==> config.mk <==
export PLATFORM = asap7
export DESIGN_NAME = fetch_unit_flat
export DESIGN_NICKNAME = d
export VERILOG_FILES = /design/src/rtl/fetch_unit_if.sv /design/src/rtl/fetch_unit.sv /design/src/flat_wrapper.sv
export SDC_FILE = /design/constraint.sdc
export NUM_CORES = 1
export LEC_CHECK = 0
export BUFFER_PORTS_ARGS = -buffer_cell BUFx2_ASAP7_75t_R
export CORE_MARGIN = 1
export CORE_UTILIZATION = 35
export CORNER = TC
export CTS_CLUSTER_SIZE = 14
export DETAILED_ROUTE_END_ITERATION = 12
export PLACE_DENSITY = 0.66
export SYNTH_ARGS = -nofsm -noshare
export SYNTH_HDL_FRONTEND = slang
export SYNTH_SLANG_ARGS = --single-unit
==> constraint.sdc <==
# times in ps, capacitances in fF
create_clock -name clock -period 760 [get_ports clock]
set_input_delay 76 -clock clock [delete_from_list [all_inputs] [get_ports clock]]
set_output_delay 76 -clock clock [all_outputs]
set_load 3 [all_outputs]
==> src/rtl/fetch_unit_if.sv <==
// rtl/fetch_unit_if.sv - fetch stage bundle: instruction-memory handshake and decoder/datapath side
interface fetch_unit_if;
    // instruction memory side
    logic        imem_req;
    logic [31:0] imem_addr;
    logic        imem_ready;
    logic [31:0] imem_rdata;

    // decoder / datapath side
    logic [31:0] instr;
    logic [5:0]  opcode;
    logic        instr_valid;
    logic        instr_ack;
    logic [1:0]  branch_op;
    logic        alu_zero;
    logic        jr_en;
    logic [31:0] jr_target;
    logic [31:0] pc;

    // fetch unit view
    modport master (
        output imem_req,
        output imem_addr,
        input  imem_ready,
        input  imem_rdata,
        output instr,
        output opcode,
        output instr_valid,
        input  instr_ack,
        input  branch_op,
        input  alu_zero,
        input  jr_en,
        input  jr_target,
        output pc
    );

    // memory + decoder/datapath view
    modport slave (
        input  imem_req,
        input  imem_addr,
        output imem_ready,
        output imem_rdata,
        input  instr,
        input  opcode,
        input  instr_valid,
        output instr_ack,
        output branch_op,
        output alu_zero,
        output jr_en,
        output jr_target,
        input  pc
    );
endinterface

==> src/rtl/fetch_unit.sv <==
// rtl/fetch_unit.sv - multicycle MIPS instruction fetch: PC, imem handshake, next-PC resolution
module fetch_unit #(
    parameter logic [31:0] RESET_PC = 32'h0000_0000
) (
    input  logic         clock,
    input  logic         reset,
    fetch_unit_if.master bus
);

    typedef enum logic {
        S_REQ  = 1'b0,
        S_HOLD = 1'b1
    } state_t;

    localparam logic [1:0] BR_BEQ = 2'b01;
    localparam logic [1:0] BR_BNE = 2'b10;

    state_t      state;
    state_t      state_nxt;
    logic [31:0] pc_q;
    logic [31:0] instr_q;
    logic        capture;
    logic        advance;

    logic        taken;
    logic [31:0] seq_pc;
    logic [31:0] branch_off;
    logic [31:0] next_pc;

    // state register; reset abandons any outstanding fetch
    always_ff @(posedge clock or posedge reset) begin
        if (reset) begin
            state <= S_REQ;
        end else begin
            state <= state_nxt;
        end
    end

    // next-state decode: ready only matters in REQ, ack only in HOLD
    always_comb begin
        state_nxt = state;
        capture   = 1'b0;
        advance   = 1'b0;
        case (state)
            S_REQ: begin
                if (bus.imem_ready) begin
                    capture   = 1'b1;
                    state_nxt = S_HOLD;
                end
            end
            S_HOLD: begin
                if (bus.instr_ack) begin
                    advance   = 1'b1;
                    state_nxt = S_REQ;
                end
            end
            default: begin
                state_nxt = S_REQ;
            end
        endcase
    end

    // next-PC resolution from the controls present in the ack cycle; jr outranks branches
    always_comb begin
        taken      = ((bus.branch_op == BR_BEQ) &&  bus.alu_zero) ||
                     ((bus.branch_op == BR_BNE) && !bus.alu_zero);
        seq_pc     = pc_q + 32'd4;
        branch_off = {{14{instr_q[15]}}, instr_q[15:0], 2'b00};
        if (bus.jr_en) begin
            next_pc = {bus.jr_target[31:2], 2'b00};
        end else if (taken) begin
            next_pc = seq_pc + branch_off;
        end else begin
            next_pc = seq_pc;
        end
    end

    // PC register advances only when the datapath retires the held instruction
    always_ff @(posedge clock or posedge reset) begin
        if (reset) begin
            pc_q <= {RESET_PC[31:2], 2'b00};
        end else if (advance) begin
            pc_q <= next_pc;
        end
    end

    // instruction register captures the memory word on the ready cycle
    always_ff @(posedge clock or posedge reset) begin
        if (reset) begin
            instr_q <= 32'd0;
        end else if (capture) begin
            instr_q <= bus.imem_rdata;
        end
    end

    // request is masked while reset is held so nothing is issued during reset
    assign bus.imem_req    = (state == S_REQ) && !reset;
    assign bus.imem_addr   = pc_q;
    assign bus.instr       = instr_q;
    assign bus.opcode      = instr_q[31:26];
    assign bus.instr_valid = (state == S_HOLD);
    assign bus.pc          = pc_q;

endmodule

==> src/flat_wrapper.sv <==
// flat-port wrapper written by rule: the top's interface ports become plain ports
module fetch_unit_flat 
#(
    parameter logic [31:0] RESET_PC = 32'h0000_0000
)
  (clock, reset, bus_imem_req, bus_imem_addr, bus_imem_ready, bus_imem_rdata, bus_instr, bus_opcode, bus_instr_valid, bus_instr_ack, bus_branch_op, bus_alu_zero, bus_jr_en, bus_jr_target, bus_pc);
  fetch_unit_if bus_i ();
  input  logic clock;
  input  logic reset;
  output wire logic [$bits(bus_i.imem_req)-1:0] bus_imem_req;
  output wire logic [$bits(bus_i.imem_addr)-1:0] bus_imem_addr;
  input wire logic [$bits(bus_i.imem_ready)-1:0] bus_imem_ready;
  input wire logic [$bits(bus_i.imem_rdata)-1:0] bus_imem_rdata;
  output wire logic [$bits(bus_i.instr)-1:0] bus_instr;
  output wire logic [$bits(bus_i.opcode)-1:0] bus_opcode;
  output wire logic [$bits(bus_i.instr_valid)-1:0] bus_instr_valid;
  input wire logic [$bits(bus_i.instr_ack)-1:0] bus_instr_ack;
  input wire logic [$bits(bus_i.branch_op)-1:0] bus_branch_op;
  input wire logic [$bits(bus_i.alu_zero)-1:0] bus_alu_zero;
  input wire logic [$bits(bus_i.jr_en)-1:0] bus_jr_en;
  input wire logic [$bits(bus_i.jr_target)-1:0] bus_jr_target;
  output wire logic [$bits(bus_i.pc)-1:0] bus_pc;
  assign bus_imem_req = bus_i.imem_req;
  assign bus_imem_addr = bus_i.imem_addr;
  assign bus_i.imem_ready = bus_imem_ready;
  assign bus_i.imem_rdata = bus_imem_rdata;
  assign bus_instr = bus_i.instr;
  assign bus_opcode = bus_i.opcode;
  assign bus_instr_valid = bus_i.instr_valid;
  assign bus_i.instr_ack = bus_instr_ack;
  assign bus_i.branch_op = bus_branch_op;
  assign bus_i.alu_zero = bus_alu_zero;
  assign bus_i.jr_en = bus_jr_en;
  assign bus_i.jr_target = bus_jr_target;
  assign bus_pc = bus_i.pc;
  fetch_unit #(.RESET_PC(RESET_PC)) u_core (.clock(clock), .reset(reset), .bus(bus_i));
endmodule
---- Word-level counts from Yosys, hierarchy flattened ----
Index checks and enable logic that the tools add are counted.
storage, ports and cells
  input port bits ......................... 72
  word-level logic and storage cells ...... 22
  output and inout port bits .............. 104
  flip-flop bits (word level) ............. 65
cells by class
  equality and inequality tests ........... 2
  $add $sub $neg .......................... 2
  muxes and demuxes ....................... 8
  bitwise logic cells ..................... 1
  reduce and logical (&&, ||, !) cells .... 6
operator list
  operator                                        number
  two-way mux 32 bit                              2
  adder 32 x 3 -> 32 bit (second input constant)  1
  adder 32 bit                                    1
  two-way mux 1 bit                               5
  logical AND 1 bit                               3
  == test 2 x 1 -> 1 bit (second input constant)  1
  == test 2 bit (second input constant)           1
  logical NOT 1 bit                               2
  case mux 1 bit (2 select lines)                 1
  logical OR 1 bit                                1
  inverter 1 bit                                  1

---- Logic depth before layout (Yosys ltp) ----
Gate-level depths: netlist of run 1.
  depth after elaboration ................. 5
  gate-level depth with buffers ........... 15
  gate-level depth less buffers ........... 13

---- Worst setup path before layout of run 1 ----
No wires, ideal clock.
  path type ............................... reg2reg
  from .................................... reg u_core.pc_q[2] (netlist: u_core.bus.imem_addr[2])
  to ...................................... reg u_core.pc_q[29] (netlist: u_core.bus.imem_addr[29])
  cell stages (with the launch flop) ...... 14
  clock period less this slack ............ 539.4 ps
  data arrival time ....................... 530.7 ps
  setup slack ............................. 220.6 ps
  buffers on the path ..................... 1
  data required time ...................... 751.3 ps
  library setup time ...................... 8.7 ps
  cells stage by stage .................... DFFASRHQNx1 > BUFx6f > XNOR2x2 > FAx1 > FAx1 > AO221x1 > AND5x1 > OR3x1 > OR3x1 > OA211x2 > OA211x2 > OA21x2 > OR4x1 > AO32x1
on the way
  cells in the longest elaborated chain, start to end .. 4
ends and longest elaborated chain
  element                   RTL line          text
  start: declaration        fetch_unit.sv:20  logic [31:0] pc_q;
  start signal: assignment  fetch_unit.sv:81  pc_q <= {RESET_PC[31:2], 2'b00};
  start signal: assignment  fetch_unit.sv:83  pc_q <= next_pc;
  adder 32 x 3 -> 32 bit *  fetch_unit.sv:67  seq_pc = pc_q + 32'd4;
  adder 32 bit              fetch_unit.sv:72  next_pc = seq_pc + branch_off;
  two-way mux 32 bit *      fetch_unit.sv:71  end else if (taken) begin
  two-way mux 32 bit *      fetch_unit.sv:69  if (bus.jr_en) begin
Every way passes the cells marked *; elsewhere a longest branch is shown, timed or not.
A chain may end at the register's enable or synchronous reset.

---- Worst setup path in the final report of run 1 ----
  from .................................... reg u_core.pc_q[2] (netlist: u_core.bus.imem_addr[2])
  to ...................................... reg u_core.pc_q[28] (netlist: u_core.bus.imem_addr[28])
The elaborated chain is that of the path after synthesis.

==> results of run 1 <==
-- final cells by class --
class                      count  area (µm²)  area share, %
sequential                    63       23.88          20.60
clock inverter                 3      0.2770         0.2389
tap                          124       3.616          3.119
inverter                      80       3.514          3.031
timing repair buffer         177       13.08          11.28
multi-input combinational    604       67.07          57.85
tie                           67       2.931          2.528
clock buffer                  13       1.575          1.358
-- metrics by stage --
stage          instances  total power (W)  area (µm²)  hold slack (ps)
6_report            1131        0.0008012       115.9            19.02
5_1_grt             1131        0.0008324       115.9            18.02
4_1_cts             1131        0.0008031       115.9            19.70
3_5_place_dp        1115        0.0007229       114.1            65.78
3_3_place_gp        1114        0.0007201       113.9            65.59
2_1_floorplan        907        0.0006476       104.5            60.45
-- registers in the layout (all words and copies together) (netlist names) --
| signal | cells |
|---|---|
| u_core.bus.imem_addr | 30 |
| u_core.bus.instr_valid | 1 |
| u_core.bus.instr | 32 |
-- layer usage --
metal	up-vias	track usage (%)	part of all wire [%]
M7	-	0	0
M6	0	0	0
M5	0	2.018	3.3
M4	96	2.535	10
M3	564	16.87	47
M2	4676	20.10	39
M1	3164	-	-
-- placed cells by master, fill, tap and decap left out, types with 3 or more instances in the layout --
master,Yosys,layout
AND2x2,39,39
AND3x1,24,24
AND4x1,11,11
AND5x1,8,8
AO211x2,6,6
AO21x1,62,62
AO221x1,5,5
AO22x1,4,4
AO31x2,7,7
AO32x1,5,5
AOI211x1,5,5
AOI21x1,16,16
AOI22x1,7,7
BUFx2,87,170
BUFx3,2,7
BUFx4,0,9
DFFASRHQNx1,63,63
INVx1,80,79
MAJx2,9,9
NAND2x1,69,69
NAND3x1,7,7
NOR2x1,22,22
NOR3x1,10,10
OA211x2,24,24
OA21x2,71,71
OA22x2,3,3
OA31x2,4,4
OAI21x1,18,18
OR2x2,15,15
OR3x1,55,55
OR4x1,25,25
OR5x1,9,9
TIEHIx1,1,63
TIELOx1,1,4
XNOR2x1,4,4
XNOR2x2,45,45
XOR2x2,5,5
-- report_power, final --
group	leakage [nW]	switching, W	total (W)	internal (W)
Combinational	67.6	0.000289	0.000548	0.000259
Clock	2.33	0.0000395	0.0000795	0.0000400
Sequential	11.7	0.0000451	0.000174	0.000129
Total	81.7	0.000374	0.000801	0.000427
-- cells by family (layout without fill, tap and decap cells) --
logic type	after synthesis	count (layout)	synth area share [%]
XOR/XNOR	54	54	8.581
flip-flops	63	63	23.50
adder cells (fa/ha/maj)	11	11	1.564
other	2	67	0.08610
AND/OR/NAND/NOR	296	296	27.75
AO/OA/AOI/OAI	243	243	28.11
buffers and inverters	173	273	10.40
-- critical path, stage by stage (launching register included) --
cell	delay (ps)
DFFASRHQNx1	95
OR5x1	66
BUFx3	43
OR4x1	50
XNOR2x2	38
XNOR2x1	38
OR3x1	48
OR5x1	47
OA211x2	41
OR3x1	32
AND2x2	24
NAND3x1	16
AND4x2	36
-- how the worst min path moves through the flow --
stage / startpoint / endpoint / slack [ps] / cells past startpoint
2_1_floorplan: u_core.bus.imem_addr[12] / u_core.bus.imem_addr[12] / 60 / 1
3_3_place_gp: u_core.bus.imem_addr[12] / u_core.bus.imem_addr[12] / 66 / 1
3_5_place_dp: u_core.bus.imem_addr[12] / u_core.bus.imem_addr[12] / 66 / 1
4_1_cts: reset / u_core.bus.instr[22] / 20 / 2
5_1_grt: reset / u_core.bus.instr[31] / 18 / 2
6_report: reset / u_core.bus.instr[31] / 19 / 2
==> impl_metrics.toml, run 1 <==
[synthesis]
synth.distinct_cells = 45
ys_seq_elements = 63
ys_async_sr_fraction_pct = 100.0
synth_commonest_cells = "BUFx2 (87), INVx1 (80), OA21x2 (71)"
synth_most_common_cell = "BUFx2"
yosys_warnings = 1
syn_avg_cell_area_um2 = 0.1207
synth_area_leaders = "DFFASRHQNx1 (24%), OA21x2 (7.1%), XNOR2x2 (7.1%), BUFx2 (6.2%), NAND2x1 (5.9%)"
synthesis.instances = 842
synth-seq-area-share_pct = 23.50
synth_area_um2 = 101.6
synth_top_area_share_pct = 23.50
ys.flop_type = "DFFASRHQNx1"
yosys.area.top_type = "DFFASRHQNx1"

[floorplanning]
initial_core_util_pct = 35.68
die_y_um = 19.04
fp.dieW_um = 19.04
rows = 62
fp.dieArea_um2 = 362.4
core_area_um2 = 284.7
ios = 176

[hold_path]
hp-class = "in2async"

[global_routing]
grt_usage_pct = 8.521
grt_pass1_vias = 7482
grt_pass1_wl_mm = 3.960
globalRouteOverflowTotal = 0
grt_start_max_net_pins = 49

[setup_path]
reg2reg_slack_ps = 159
r2r_start = "u_core.bus.imem_addr[2]"
critPathLaunchType = "flop"
rr_endpoint = "u_core.bus.imem_addr[28]"
crit_path_end_kind = "flop"
worstSetupPathType = "reg2reg"
ff2ff_path_depth = 12
crit_end = "u_core.bus.imem_addr[28]"
critPathLaunch = "u_core.bus.imem_addr[2]"
cp_max_fo = 17
cp.required_ps = 808
crit_arrival_ps = 650

[sta]
setup_viol = 0
period_minus_slack_ps = 601.4
post-route-period-util_pct = 79.13
worstMarginPinSlew_ps = 262.2
rsz0062_at_grt = "no"
tns_ps = 0
slew_headroom_pct = 18.07
fmax_ghz = 1.663
hold_viol_final = 0
layout_setup_ws_ps = 158.6
slew_violations = 0
fin_skew_ps = 5.137

[cells_and_area]
diodes = 0
fin_nets = 1076
drive_gt1_share_pct = 42.40
fin_util_pct = 40.72
fill_cells = 1558
area_growth_pct = 14.11

[clock_tree]
cts.sinks = 63
postCtsSetupBuffers = 0
clk_latency_ps = 65
ctsResizeCount = 0
numCtsBuffers = 9
cts_tree = "built"
cts_root_buf = "BUFx4"
hold_buffers = 0
clock_path_buffers = 2
path_clk_slew_ps = 25
cts_max_level = 3

[drt]
via_count = 8500
avgRoutedWirePerCell_um = 2.311
antenna_left = 0
drc = 0
routed_wl_mm = 2.614
first_pass_iters = 5
m4_length_um = 263
wl_m3_mm = 1.230
m2Wirelength_mm = 1.032
drtIter0Drc = 163
detail_route.vias_per_cell = 7.515

[placement]
dp_slack_ps = 164.9
hpwl_mm = 1.986
portBuffers = 169
routabilityCongestion = 0.5828

[power_and_ir_drop]
powerDensity_nw_per_um2 = 6911
p_leak_nw = 81.67
ir_worst_vdd_uv = 1390

[run_status]
run_status = "finished, final reports clean"

[run]
cap_violations = 0
No activity file was read; power rests on OpenSTA's default activity.
==> run 2: changes to the inputs <==
==> constraint.sdc (replaced) <==
# times in ps, capacitances in fF
create_clock -name clock -period 630 [get_ports clock]
set_input_delay 63 -clock clock [delete_from_list [all_inputs] [get_ports clock]]
set_output_delay 63 -clock clock [all_outputs]
set_load 3 [all_outputs]
==> run 2 against run 1 <==
Hold slack worse by 3.0 ps. Final cell count is 0.62% higher. Cell area is 0.36% higher. Clock skew is 0.23 ps higher. Critical path type unchanged. Setup slack worse by 100 ps. Critical path depth is 1 lower. Wire length is 0.42% lower. First-iteration DRC count is 17% higher. Count of clock-buffer cells in the layout is 4 lower.
==> impl_metrics.toml, run 2 (synthesized netlist as in run 1, its figures left out) <==
[run_status]
run_status = "finished, final reports clean"

[placement]
dp.cells = 1121
portBuffers = 169
hpwl_mm = 2.015
routabilityCongestion = 0.5902
postPlaceCellArea_um2 = 114.8

[sta]
worstMarginPinSlew_ps = 221.4
period_minus_slack_ps = 574.1
hold_viol_final = 0
fin_skew_ps = 5.364
setup_viol = 0
post-route-period-util_pct = 91.13
tns_ps = 0
slew_violations = 0
slew_headroom_pct = 30.82
rsz0062_at_grt = "no"
fmax_ghz = 1.742

[power_and_ir_drop]
p_int_w = 0.0005014
seqPwrFrac_pct = 21.3
powerDensity_nw_per_um2 = 8210
clock_power_share_pct = 8.6
ir_worst_vdd_uv = 1834
power_frac_comb_pct = 70.1
switching_power_w = 0.0004539
power_w = 0.0009554
p_leak_nw = 82.30
swShare_pct = 47.51

[setup_path]
crit_path_end_kind = "flop"
cp_max_fo = 16
cp_num_buf_inv = 0
path_delay_family = "simple AND/OR/NAND/NOR gates"
cp.required_ps = 677
max_stage_delay_ps = 85
cp_slowest_cell = "DFFASRHQNx1"
worstSetupPathType = "reg2reg"
critPathLaunchType = "flop"
crit_arrival_ps = 622
path_cells = "OR5x1, NOR3x1, NOR2x1, XNOR2x2, OR5x1, OR4x1, AND2x2, XNOR2x2, AND3x1, OR4x1, OA21x2"

[cells_and_area]
final_common_cell = "BUFx2"
fin_nets = 1083
fill_cells = 1498
fin_cells = 1138
mostFrequentLayoutCells = "BUFx2 (170), INVx1 (79), OA21x2 (71), NAND2x1 (69)"
multiInputGateArea_um2 = 67.07
finalInstanceArea_um2 = 116.4
regArea_um2 = 23.88
diodes = 0
drive_gt1_share_pct = 42.80
area_growth_pct = 14.52
largest_reg_flops = 32

[floorplanning]
initial_core_util_pct = 35.68
die_y_um = 19.04
rows = 62
ios = 176
fp.dieW_um = 19.04
fp.dieArea_um2 = 362.4
core_area_um2 = 284.7

[clock_tree]
postCtsSetupBuffers = 0
clk_latency_ps = 65
path_clk_slew_ps = 24
cts_tree = "built"
cts_root_buf = "BUFx4"
cts.sinks = 63
numCtsBuffers = 9
clock_path_buffers = 2
cts_max_level = 3

[global_routing]
grt_pass1_vias = 7634
globalRouteOverflowTotal = 0
grt_usage_pct = 8.485
grt_start_max_net_pins = 57
grt_pass1_wl_mm = 3.935

[drt]
antenna_left = 0
first_pass_iters = 4
m2Wirelength_um = 994
m4_length_um = 282
detail_route.vias_per_cell = 7.496
routed.top_layer = "M5"
avgRoutedWirePerCell_um = 2.287
via_count = 8531
routed_wl_mm = 2.603
drtIter0Drc = 191
drc = 0
wl_m3_mm = 1.242

[hold_path]
hp-class = "in2async"

[run]
cap_violations = 0
## run 2: cell count changes in the layout (fill, tap and decap cells not counted), sizes merged
cell / delta
BUF: +3
INV: +4
## run 2: power groups by stage
stage          Clock [W]  Sequential [W]  Combinational, W
3_5_place_dp           0        0.000206          0.000669
5_1_grt        0.0000879        0.000207          0.000699
2_1_floorplan          0        0.000191          0.000591
3_3_place_gp           0        0.000206          0.000666
6_report       0.0000821        0.000203          0.000670
4_1_cts        0.0000835        0.000203          0.000672
## run 2: routing by layer
metal  global-route usage, %  up-vias
M4                     2.998       97
M1                         -     3177
M6                         0        0
M7                         0        -
M3                     16.96      578
M5                     1.984        0
M2                     19.41     4679
## run 2: metrics by stage
| step | setup WS, ps | util, % | hold WS, ps |
|---|---|---|---|
| after floorplan | 90.64 | - | 60.45 |
| after global placement | 65.68 | 40.24 | 65.82 |
| after detailed placement | 62.51 | 40.31 | 66.79 |
| after CTS | 58.65 | 40.87 | 14.00 |
| after global routing | 39.34 | 40.87 | 10.42 |
| final | 55.85 | 40.87 | 15.98 |
## run 2: worst reg2reg max path: stages, from the launching register on
cell	delay, ps
DFFASRHQNx1	85
OR5x1	75
NOR3x1	72
NOR2x1	49
XNOR2x2	44
OR5x1	53
OR4x1	47
AND2x2	33
XNOR2x2	32
AND3x1	25
OR4x1	19
OA21x2	21
## run 2: worst paths after layout
kind / from / endpoint / slack, ps / depth (start not counted)
setup / recovery: u_core.bus.imem_addr[6] / u_core.bus.imem_addr[15] / 56 / 11
hold / removal: reset / u_core.bus.instr[21] / 16 / 3
setup reg to reg: u_core.bus.imem_addr[6] / u_core.bus.imem_addr[15] / 56 / 11
hold reg to reg: u_core.bus.imem_addr[12] / u_core.bus.imem_addr[12] / 66 / 1
max in group asynchronous: reset / u_core.bus.imem_addr[3] / 500 / 4
min in group clock: bus_imem_rdata[25] / u_core.bus.instr[25] / 17 / 2
## run 2: cell type report
cell class                 count  share of cell area (%)
clock buffer                   9                  0.7894
clock inverter                 7                  0.5012
inverter                      80                   3.020
multi-input combinational    604                   57.64
sequential                    63                   20.52
tap                          124                   3.107
tie                           67                   2.518
timing repair buffer         184                   11.90
## run 2: repair_timing
item,CTS,global route
hold buffers,1,0
gates resized for setup,0,0
endpoints found under the hold margin,7,0
